--- config.mk ---
export PLATFORM = ihp-sg13g2
export DESIGN_NAME = change_monitor
export DESIGN_NICKNAME = d
export VERILOG_FILES = /design/src/rtl/change_monitor_pkg.sv /design/src/rtl/change_fifo.sv /design/src/rtl/change_monitor.sv
export SDC_FILE = /design/constraint.sdc
export NUM_CORES = 1
export LEC_CHECK = 0
export ABC_AREA = 1
export BUFFER_PORTS_ARGS = -buffer_cell sg13g2_buf_2
export CAP_MARGIN = 30
export CORE_MARGIN = 24
export CORE_UTILIZATION = 30
export CTS_CLUSTER_SIZE = 7
export DETAILED_ROUTE_END_ITERATION = 6
export MAX_ROUTING_LAYER = Metal4
export PLACE_DENSITY = 0.49
export SETUP_SLACK_MARGIN = 0.5
export SLEW_MARGIN = 20
export SYNTH_ARGS = -nofsm -noshare
export SYNTH_HDL_FRONTEND = slang
export SYNTH_SLANG_ARGS = --single-unit
--- constraint.sdc ---
create_clock -name clk -period 1.53 [get_ports clk]
set_clock_uncertainty 0.1 [all_clocks]
set_input_delay 0.153 -clock clk [delete_from_list [all_inputs] [get_ports clk]]
set_output_delay 0.153 -clock clk [all_outputs]
set_load 0.01 [all_outputs]
--- src/rtl/change_monitor_pkg.sv ---
// change_monitor_pkg: shared types and constants for the change monitor.
//   mon_state_e : monitor FSM states
//   DROP_MAX    : saturation value of the dropped-record counter
//   rec_width() : width of one {timestamp, value} record
package change_monitor_pkg;

    typedef enum logic [1:0] {
        IDLE  = 2'd0,
        PRIME = 2'd1,
        RUN   = 2'd2
    } mon_state_e;

    localparam logic [7:0] DROP_MAX = 8'd255;

    function automatic int rec_width(input int ts_w, input int data_w);
        return ts_w + data_w;
    endfunction

endpackage

--- src/rtl/change_fifo.sv ---
// change_fifo: synchronous first-word-fall-through FIFO.
//   clk, rst_n : clock, async active-low reset (empties the FIFO)
//   push       : write push_data this cycle (accepted when not full, or
//                when full and a pop happens in the same cycle)
//   pop        : remove the head entry (ignored when empty)
//   full/empty : occupancy flags
//   head_data  : current head entry, valid while empty is low
module change_fifo #(
    parameter int WIDTH = 24,
    parameter int DEPTH = 8
) (
    input  logic             clk,
    input  logic             rst_n,
    input  logic             push,
    input  logic [WIDTH-1:0] push_data,
    input  logic             pop,
    output logic             full,
    output logic             empty,
    output logic [WIDTH-1:0] head_data
);

    localparam int AW = $clog2(DEPTH);

    // One extra pointer bit distinguishes full from empty when the indices match.
    logic [AW:0]      wr_ptr_r;
    logic [AW:0]      rd_ptr_r;
    logic [WIDTH-1:0] mem_r [DEPTH];
    logic             do_push_s;
    logic             do_pop_s;

    // Occupancy flags and the effective push/pop qualifiers.
    always_comb begin
        empty     = (wr_ptr_r == rd_ptr_r);
        full      = (wr_ptr_r[AW] != rd_ptr_r[AW]) &&
                    (wr_ptr_r[AW-1:0] == rd_ptr_r[AW-1:0]);
        do_pop_s  = pop && !empty;
        do_push_s = push && (!full || do_pop_s);
        head_data = mem_r[rd_ptr_r[AW-1:0]];
    end

    // Pointer update; reset empties the FIFO.
    always_ff @(posedge clk or negedge rst_n) begin
        if (!rst_n) begin
            wr_ptr_r <= {(AW+1){1'b0}};
            rd_ptr_r <= {(AW+1){1'b0}};
        end else begin
            if (do_push_s) begin
                wr_ptr_r <= wr_ptr_r + {{AW{1'b0}}, 1'b1};
            end
            if (do_pop_s) begin
                rd_ptr_r <= rd_ptr_r + {{AW{1'b0}}, 1'b1};
            end
        end
    end

    // Storage array; contents are only observed through the pointers.
    always_ff @(posedge clk) begin
        if (do_push_s) begin
            mem_r[wr_ptr_r[AW-1:0]] <= push_data;
        end
    end

endmodule

--- src/rtl/change_monitor.sv ---
// change_monitor: records every value change of a watched net with a cycle
// timestamp and queues the records for a downstream reader.
//   clk, rst_n          : clock, async active-low reset
//   enable              : monitoring on while high
//   watch               : observed net
//   clear               : pulse clearing overflow and drop_cnt
//   out_valid/out_ready : valid/ready handshake on the head record
//   out_ts, out_data    : head record, forced to 0 while out_valid is low
//   overflow            : sticky, set when a record was dropped
//   drop_cnt            : dropped records, saturating at 255
module change_monitor
    import change_monitor_pkg::*;
#(
    parameter int DATA_W = 8,
    parameter int TS_W   = 16,
    parameter int DEPTH  = 8
) (
    input  logic              clk,
    input  logic              rst_n,
    input  logic              enable,
    input  logic [DATA_W-1:0] watch,
    input  logic              clear,
    output logic              out_valid,
    input  logic              out_ready,
    output logic [TS_W-1:0]   out_ts,
    output logic [DATA_W-1:0] out_data,
    output logic              overflow,
    output logic [7:0]        drop_cnt
);

    localparam int REC_W = rec_width(TS_W, DATA_W);

    mon_state_e        state_r;
    logic [TS_W-1:0]   ts_r;
    logic [DATA_W-1:0] prev_r;
    logic              overflow_r;
    logic [7:0]        drop_cnt_r;
    logic              push_s;
    logic              pop_s;
    logic              drop_s;
    logic              full_s;
    logic              empty_s;
    logic [REC_W-1:0]  head_s;

    // Free-running timestamp, independent of enable.
    always_ff @(posedge clk or negedge rst_n) begin
        if (!rst_n) begin
            ts_r <= {TS_W{1'b0}};
        end else begin
            ts_r <= ts_r + TS_W'(1);
        end
    end

    // Monitor FSM. PRIME always loads prev so a re-enable starts a fresh log.
    always_ff @(posedge clk or negedge rst_n) begin
        if (!rst_n) begin
            state_r <= IDLE;
            prev_r  <= {DATA_W{1'b0}};
        end else begin
            case (state_r)
                IDLE: begin
                    state_r <= enable ? PRIME : IDLE;
                end
                PRIME: begin
                    prev_r  <= watch;
                    state_r <= enable ? RUN : IDLE;
                end
                RUN: begin
                    if (!enable) begin
                        state_r <= IDLE;
                    end else if (watch != prev_r) begin
                        prev_r <= watch;
                    end
                end
                default: begin
                    state_r <= IDLE;
                end
            endcase
        end
    end

    // Capture decision, handshake and drop detection.
    always_comb begin
        case (state_r)
            PRIME:   push_s = 1'b1;
            RUN:     push_s = enable && (watch != prev_r);
            default: push_s = 1'b0;
        endcase
        pop_s  = !empty_s && out_ready;
        drop_s = push_s && full_s && !pop_s;
    end

    // Drop accounting; a drop in the same cycle as clear restarts the count at 1.
    always_ff @(posedge clk or negedge rst_n) begin
        if (!rst_n) begin
            overflow_r <= 1'b0;
            drop_cnt_r <= 8'd0;
        end else if (drop_s) begin
            overflow_r <= 1'b1;
            if (clear) begin
                drop_cnt_r <= 8'd1;
            end else if (drop_cnt_r != DROP_MAX) begin
                drop_cnt_r <= drop_cnt_r + 8'd1;
            end
        end else if (clear) begin
            overflow_r <= 1'b0;
            drop_cnt_r <= 8'd0;
        end
    end

    change_fifo #(
        .WIDTH (REC_W),
        .DEPTH (DEPTH)
    ) u_fifo (
        .clk       (clk),
        .rst_n     (rst_n),
        .push      (push_s),
        .push_data ({ts_r, watch}),
        .pop       (pop_s),
        .full      (full_s),
        .empty     (empty_s),
        .head_data (head_s)
    );

    // Outputs come straight from registered state; the head is masked while empty.
    always_comb begin
        out_valid = !empty_s;
        if (empty_s) begin
            {out_ts, out_data} = {REC_W{1'b0}};
        end else begin
            {out_ts, out_data} = head_s;
        end
        overflow = overflow_r;
        drop_cnt = drop_cnt_r;
    end

endmodule
==> results.cfg, run 1 <==
[floorplanning]
core-area_sq_um = 63600
start_util_pct = 30.7
die_y_um = 303
row_count = 66
tap-cell-count = 0
die_x_um = 303
ioPinCount = 47
dieArea_sq_um = 91800

[sta]
setup_violations = 220
min_period_over_period_pct = 111
maxSlewViolCount = 0
post-route-min-period_ns = 1.70
worstMarginPinSlew_ns = 0.257
drv_fanout = 0
hold_viol_final = 0
max_freq_mhz = 587
rsz0062_at_grt = yes
slew_headroom_pct = 89.8
fin_ws_ns = -0.174

[clock_network]
cts-htree-levels = 3
cts_buffers = 43
clock-root-buffer = buf_8
cts.path.max_buffers = 3
clk_pin_slew_ns = 0.02
clock_latency_ns = 0.31
clock-sinks = 235
cts_tree = built

[critical_path]
worstSetupStartpointType = flip-flop
ff2ff_path_depth = 15
reg2reg_setup_slack_ns = -0.17
r2r_end = u_fifo.mem_r[4][1]
required_ns = 1.61
cp-end-kind = flip-flop
worstPathArrival_ns = 1.78
critPathMaxFanout = 7
regToRegStartpoint = u_fifo.rd_ptr_r[0]
critPathCapture = u_fifo.mem_r[4][1]
critical_path_class = flip-flop to flip-flop
cp-startpoint = u_fifo.rd_ptr_r[0]

[final_layout]
layout_common_cells = dfrbpq_1, o21ai_1, tiehi
area_growth_pct = 47.6
fin_area_sq_um = 28800
antenna_cells = 0
drive_above_1_share_pct = 29.6
mostFrequentLayoutCell = dfrbpq_1
fin_cells = 1583
finalNetCount = 1584

[logic_synthesis]
ys_warn_count = 1
avgSynthCellArea_sq_um = 17.5
ys_seq_area_share_pct = 59.0
synthesis.area_sq_um = 19500
ys.flop_type = dfrbpq_1
postSynthCellCount = 1112
ys_ff_latch = 235
ys_types = 29

[global_routing]
track_usage_pct = 8.13
grt_max_degree = 9
grt-ovfl-total = 0
top_usage_layer = Metal2
grt_use_metal3_pct = 10.1
grt_pass1_wl_um = 63900
antenna_found_initial = 0
grt_pass1_vias = 9366
metal4_usage_pct = 0.0506
use_metal2_pct = 13.8

[power]
max-vdd-ir-drop_mv = 19.6
pwr-share-comb_pct = 29.6
p_int_w = 0.0186
p_sw_share_pct = 24.7
seq_power_share_pct = 44.7
clkPwrFrac_pct = 25.7
p_leak_nw = 2400
powerDensity_nw_per_um2 = 859
switching_power_w = 0.00610
total_power_w = 0.0247

[routing]
drc = 0
drtIter0Drc = 374
vias = 8683
routed_wl_um = 41600
ant_nets = 0
firstDrtPassIters = 4
wl_per_cell_um = 26.3
via_per_inst = 5.49

[outcome]
violations = setup timing
status = finished, violations left

[placement]
dp.cells = 1446
port_buffers = 46
place_congestion = 0.571
dpl_worst_slack_ns = -0.120
placed_area_sq_um = 23000
hpwl_um = 29500

[hold_path]
hp-class = primary input to flip-flop

[flow_run]
drv_cap = 0
[Yosys cell counts, types with 15 or more instances]
cell type | count | area share [%]
o21ai_1 | 222 | 10
nor2b_1 | 39 | 1.8
a21o_1 | 23 | 1.5
a221oi_1 | 37 | 2.8
a21oi_1 | 28 | 1.3
mux2_1 | 29 | 2.7
buf_1 | 53 | 2.0
dfrbpq_1 | 235 | 59
buf_2 | 15 | 0.70
nand2_1 | 237 | 8.8
xnor2_1 | 20 | 1.5
nor2_1 | 20 | 0.74
inv_1 | 60 | 1.7
nor3_1 | 26 | 1.2
[through the flow]
step	TNS (ns)	hold slack [ns]	utilization, %
floorplan	0	0.136	-
global placement	-0.241	0.145	36.2
detailed placement	-0.285	0.163	36.2
CTS	-10.21	-0.0228	42.9
global route	-51.17	0.0212	45.3
finish	-17.34	0.0222	45.3
[cell type report]
cell class | count | area, sq um
inverters | 66 | 421
fillers | 3744 | 34800
flip-flops and latches | 235 | 11500
repair buffers | 303 | 5660
clock buffers | 57 | 2100
multi-input cells | 730 | 7690
tie cells | 192 | 1390
[sequential cells by signal (all words and copies together) (netlist names)]
signal	cells
ts_r	16
u_fifo.wr_ptr_r	4
u_fifo.rd_ptr_r	4
drop_cnt	8
u_fifo.mem_r	192
overflow	1
state_r	2
prev_r	8
[worst min-delay path by stage]
stage,startpoint,depth (start not counted),endpoint
2_1_floorplan,state_r[1],1,state_r[0]
3_5_place_dp,state_r[1],1,state_r[0]
5_1_grt,enable,5,state_r[1]
3_3_place_gp,state_r[1],1,state_r[0]
4_1_cts,enable,5,state_r[1]
6_report,enable,5,state_r[1]
[worst max-delay path, cell delays in order (launching register included)]
cell and delay [ns]:
dfrbpq_2 0.22, xor2_1 0.15, nor2_2 0.06, buf_1 0.07, buf_1 0.07, buf_1 0.07
nand4_1 0.05, nand2_2 0.10, buf_1 0.09, inv_2 0.03, nand3_1 0.13, buf_8 0.14
buf_16 0.09, buf_16 0.07, buf_16 0.07, o21ai_1 0.07
[timing repair]
item | 4_1_cts | 5_1_grt
pin swaps | 34 | 36
resized for setup | 202 | 161
endpoints found under the setup margin | 250 | 250
hold endpoints to repair | 13 | 0
setup buffers | 56 | 14
hold buffers | 10 | 0
[metal layers]
metal | vias up | wire length (um)
Metal5 | - | 0
Metal4 | 0 | 543
Metal3 | 67 | 19000
Metal2 | 3909 | 22100
Metal1 | 4707 | -
[power groups by stage]
stage / sequential [W] / clock [W] / combinational, W
2_1_floorplan: 0.0109 / 0 / 0.00401
3_3_place_gp: 0.0110 / 0 / 0.00570
3_5_place_dp: 0.0111 / 0 / 0.00573
4_1_cts: 0.0110 / 0.00643 / 0.00682
5_1_grt: 0.0112 / 0.00665 / 0.00803
6_report: 0.0111 / 0.00635 / 0.00732
[kinds of logic after synthesis]
kind of cell    after synthesis  synth area share (%)
buf+inv                     146                  5.50
other cells                   1                0.0372
compound gates              315                  16.2
flops                       235                  59.0
xor+xnor                     26                  1.94
mux                          29                  2.70
simple gates                360                  14.6
Note: power is estimated with default switching activity, not from simulation.
==> inputs of run 2 (changes only) <==
CAP_MARGIN = not set   (was 30)
PLACE_DENSITY = 0.48   (was 0.49)
clock period = 1.9 ns   (was 1.53 ns; I/O delays follow)
==> results.cfg, run 2 (synthesized netlist as in run 1, its figures left out) <==
[global_routing]
antenna_found_initial = 0
grt_use_metal3_pct = 10.0
track_usage_pct = 8.24
use_metal2_pct = 14.2
metal4_usage_pct = 0.00920
grt_pass1_vias = 9485
top_usage_layer = Metal2
grt_max_degree = 9
grt-ovfl-total = 0
grt_pass1_wl_um = 64600

[power]
max-vdd-ir-drop_mv = 32.4
powerDensity_nw_per_um2 = 701
p_leak_nw = 2410
total_power_w = 0.0203

[floorplanning]
start_util_pct = 30.7
ioPinCount = 47
tap-cell-count = 0
die_x_um = 303
row_count = 66
die_y_um = 303
core-area_sq_um = 63600
dieArea_sq_um = 91800

[routing]
drc = 0
wl_per_cell_um = 26.6
vias = 8885
drtIter0Drc = 354
firstDrtPassIters = 4
ant_nets = 0
routed_wl_um = 42400
via_per_inst = 5.57

[final_layout]
layout_common_cells = dfrbpq_1, o21ai_1, tiehi
antenna_cells = 0
fin_area_sq_um = 29000
largest_reg_flops = 192
area_growth_pct = 48.8
fin_cells = 1596
finalNetCount = 1600
mostFrequentLayoutCell = dfrbpq_1
drive_above_1_share_pct = 27.1

[sta]
min_period_over_period_pct = 91.1
worstMarginPinSlew_ns = 0.284
post-route-min-period_ns = 1.73
hold_viol_final = 0
setup_violations = 0
drv_fanout = 0
fin_tns_setup_ns = 0
maxSlewViolCount = 0
slew_headroom_pct = 88.7
rsz0062_at_grt = yes
max_freq_mhz = 578

[critical_path]
cpPeakStageDelay_ns = 0.26
crit_path_top_delay_cell = dfrbpq_1
critical_path_class = flip-flop to flip-flop
critPathBufInv = 7
critPathMaxFanout = 7
cpLargestDelayFamily = buffers and inverters
cpMostUsedCell = buf_1
cp-end-kind = flip-flop
worstSetupStartpointType = flip-flop
required_ns = 1.98
reg2reg_setup_slack_ns = 0.17
ff2ff_path_depth = 14
worstPathArrival_ns = 1.81
path_cells = xor2_1, nor2_2, buf_1, nand4_1, buf_2, nand2_2, nor2_2, nand3_1, buf_1, buf_1, buf_1, buf_1, buf_2, o21ai_1
worst-path-stages = 14

[placement]
placed_area_sq_um = 21900
place_congestion = 0.576
port_buffers = 46
hpwl_um = 29200
dp.cells = 1418

[clock_network]
cts_buffers = 43
clock-root-buffer = buf_8
cts.path.max_buffers = 3
clock_latency_ns = 0.31
clk_pin_slew_ns = 0.03
cts-htree-levels = 3
clock-sinks = 235
cts_tree = built

[hold_path]
hp-class = primary input to asynchronous set/reset pin

[outcome]
status = completed

[flow_run]
drv_cap = 0
==> run 2: where the power goes <==
part	switching [W]	total, W	internal [W]
logic	0.00284	0.00634	0.00350
clock network	0.00163	0.00508	0.00345
registers	0.000512	0.00891	0.00840
total	0.00498	0.0203	0.0154
==> run 2: worst paths after layout <==
path	start	end
worst max-delay path	u_fifo.wr_ptr_r[1]	u_fifo.mem_r[3][2]
min in group clk	out_ready	u_fifo.rd_ptr_r[0]
worst min-delay path	rst_n	drop_cnt[6]
max in group asynchronous	rst_n	u_fifo.rd_ptr_r[2]
worst max register to register	u_fifo.wr_ptr_r[1]	u_fifo.mem_r[3][2]
worst min register to register	state_r[1]	state_r[0]
==> run 2: routing by layer <==
metal	routed length [um]	part of all wire [%]	up-vias
Metal5	0	0	-
Metal4	404	0.95	0
Metal3	18700	44	94
Metal2	23300	55	4060
Metal1	-	-	4731
==> run 2: layout make-up <==
| class | instances | area, sq um |
|---|---|---|
| clock buffer | 54 | 2080 |
| fill | 3653 | 34600 |
| inverter | 66 | 415 |
| multi-input combinational | 730 | 7490 |
| sequential | 235 | 11500 |
| tie | 192 | 1390 |
| timing repair buffer | 319 | 6120 |
==> run 2: through the flow <==
step | setup WS, ns | hold slack [ns] | util, %
6_report | 0.169 | 0.0752 | 45.6
4_1_cts | 0.169 | 0.0636 | 43.8
3_3_place_gp | 0.0621 | 0.157 | 34.4
3_5_place_dp | 0.0489 | 0.146 | 34.4
2_1_floorplan | 0.438 | 0.136 | -
5_1_grt | 0.0278 | 0.0618 | 45.6
==> run 2: timing repair <==
| item | in CTS | in global routing |
|---|---|---|
| gates resized for setup | 370 | 143 |
| cloned | 0 | 0 |
| setup endpoints to repair | 219 | 242 |
| setup buffers | 95 | 18 |
| hold buffers | 11 | 0 |
| endpoints found under the hold margin | 12 | 0 |
| pin swaps | 39 | 38 |
==> inputs of run 3 (changes only) <==
REMOVE_ABC_BUFFERS = 1   (was not set)
==> results.cfg, run 3 (synthesized netlist as in run 1, its figures left out) <==
[power]
p_int_w = 0.0151
p_sw_share_pct = 24.3
powerDensity_nw_per_um2 = 712
seq_power_share_pct = 44.3
p_leak_nw = 2440
total_power_w = 0.0200
pwr-share-comb_pct = 30.3
switching_power_w = 0.00486
max-vdd-ir-drop_mv = 9.57
clkPwrFrac_pct = 25.3

[sta]
drv_fanout = 0
setup_violations = 0
hold_ws_ns = 0.0312
fin_tns_setup_ns = 0
min_period_over_period_pct = 87.2
max_freq_mhz = 604
maxSlewViolCount = 0
rsz0062_at_grt = yes
worstMarginPinSlew_ns = 0.250
fin_ws_ns = 0.244
hold_viol_final = 0
slew_headroom_pct = 90.0
post-route-min-period_ns = 1.66

[hold_path]
hp-class = primary input to flip-flop

[floorplanning]
core-area_sq_um = 63600
die_y_um = 303
tap-cell-count = 0
dieArea_sq_um = 91800
ioPinCount = 47
die_x_um = 303
row_count = 66
start_util_pct = 30.7

[placement]
hpwl_um = 28600
place_congestion = 0.587
placed_area_sq_um = 21900
dpl_worst_slack_ns = 0.119
port_buffers = 46

[global_routing]
grt_max_degree = 9
grt_pass1_vias = 9186
track_usage_pct = 7.88
grt-ovfl-total = 0
antenna_found_initial = 0
grt_pass1_wl_um = 61800

[final_layout]
antenna_cells = 0
drive_above_1_share_pct = 23.4
finalNetCount = 1581
fin_area_sq_um = 28100
layout_common_cells = dfrbpq_1, o21ai_1, tiehi
largest_reg_flops = 192
mostFrequentLayoutCell = dfrbpq_1
nFillCells = 3724
area_growth_pct = 44.1

[clock_network]
cts_buffers = 43
clock-root-buffer = buf_8
clock-sinks = 235
clk_pin_slew_ns = 0.02
clock_latency_ns = 0.31
cts_tree = built
cts-htree-levels = 3
cts.path.max_buffers = 3

[routing]
firstDrtPassIters = 4
wl_per_cell_um = 26.3
vias = 8703
wl_metal2_um = 21800
drtIter0Drc = 293
via_per_inst = 5.53
dr_wl_metal3_um = 19200
routed_wl_um = 41300
wl_metal4_um = 357
drc = 0
ant_nets = 0

[critical_path]
cpPeakStageDelay_ns = 0.23
critPathMaxFanout = 7
cpLargestDelayFamily = buffers and inverters
path_cells = buf_8, buf_16, buf_16, buf_1, mux2_1, a22oi_1, a221oi_1, buf_2
worstSetupStartpointType = flip-flop
worstPathArrival_ns = 1.37
required_ns = 1.61
cpMostUsedCell = buf_16
crit_path_top_delay_cell = dfrbpq_2
reg2reg_setup_slack_ns = 0.26
cp-end-kind = output pin
critical_path_class = flip-flop to output pin
critPathBufInv = 5

[outcome]
status = completed

[flow_run]
drv_cap = 0
[run 3: path summary, 6_finish.rpt]
| check | depth (start not counted) | start | to |
|---|---|---|---|
| min in group asynchronous | 2 | rst_n | prev_r[2] |
| max in group asynchronous | 4 | rst_n | ts_r[11] |
| worst min-delay path | 5 | enable | state_r[1] |
| worst min register to register | 1 | state_r[1] | state_r[0] |
| worst max register to register | 13 | u_fifo.rd_ptr_r[0] | u_fifo.mem_r[6][1] |
| worst max-delay path | 8 | u_fifo.rd_ptr_r[0] | out_ts[8] |
[run 3: power groups by stage]
stage / clock, W / combinational [W] / sequential [W]
final: 0.00506 / 0.00607 / 0.00887
after detailed placement: 0 / 0.00404 / 0.00888
after global placement: 0 / 0.00401 / 0.00887
after floorplan: 0 / 0.00223 / 0.00886
after global routing: 0.00532 / 0.00664 / 0.00896
after CTS: 0.00513 / 0.00526 / 0.00884
[run 3: metrics by stage]
stage,util [%],cells
2_1_floorplan,-,1223
3_3_place_gp,34.4,1417
3_5_place_dp,34.4,1417
4_1_cts,40.9,1534
5_1_grt,44.2,1573
6_report,44.2,1573
[run 3: worst min-delay path: stages]
cell and delay (ns):
buf_2 0.06, inv_1 0.04, nor3_1 0.05, inv_1 0.03, o21ai_1 0.04
[run 3: area by class of cell]
cell class | instances | area [sq um] | area share, %
flip-flops and latches | 235 | 11500 | 41.0
multi-input cells | 730 | 7340 | 26.1
repair buffers | 300 | 5390 | 19.2
clock buffers | 50 | 2050 | 7.30
tie cells | 192 | 1390 | 4.96
inverters | 66 | 397 | 1.41
[run 3: layer usage]
layer | part of all wire, % | GRT usage, %
Metal3 | 46 | 9.96
Metal2 | 53 | 13.1
Metal4 | 0.86 | 0.0506
Metal5 | 0 | -
[run 3: what timing repair did]
action,CTS,global route
endpoints found under the setup margin,236,237
setup buffers,56,39
hold endpoints to repair,16,0
gates resized for setup,241,184
pin swaps,35,40
hold buffers,11,0
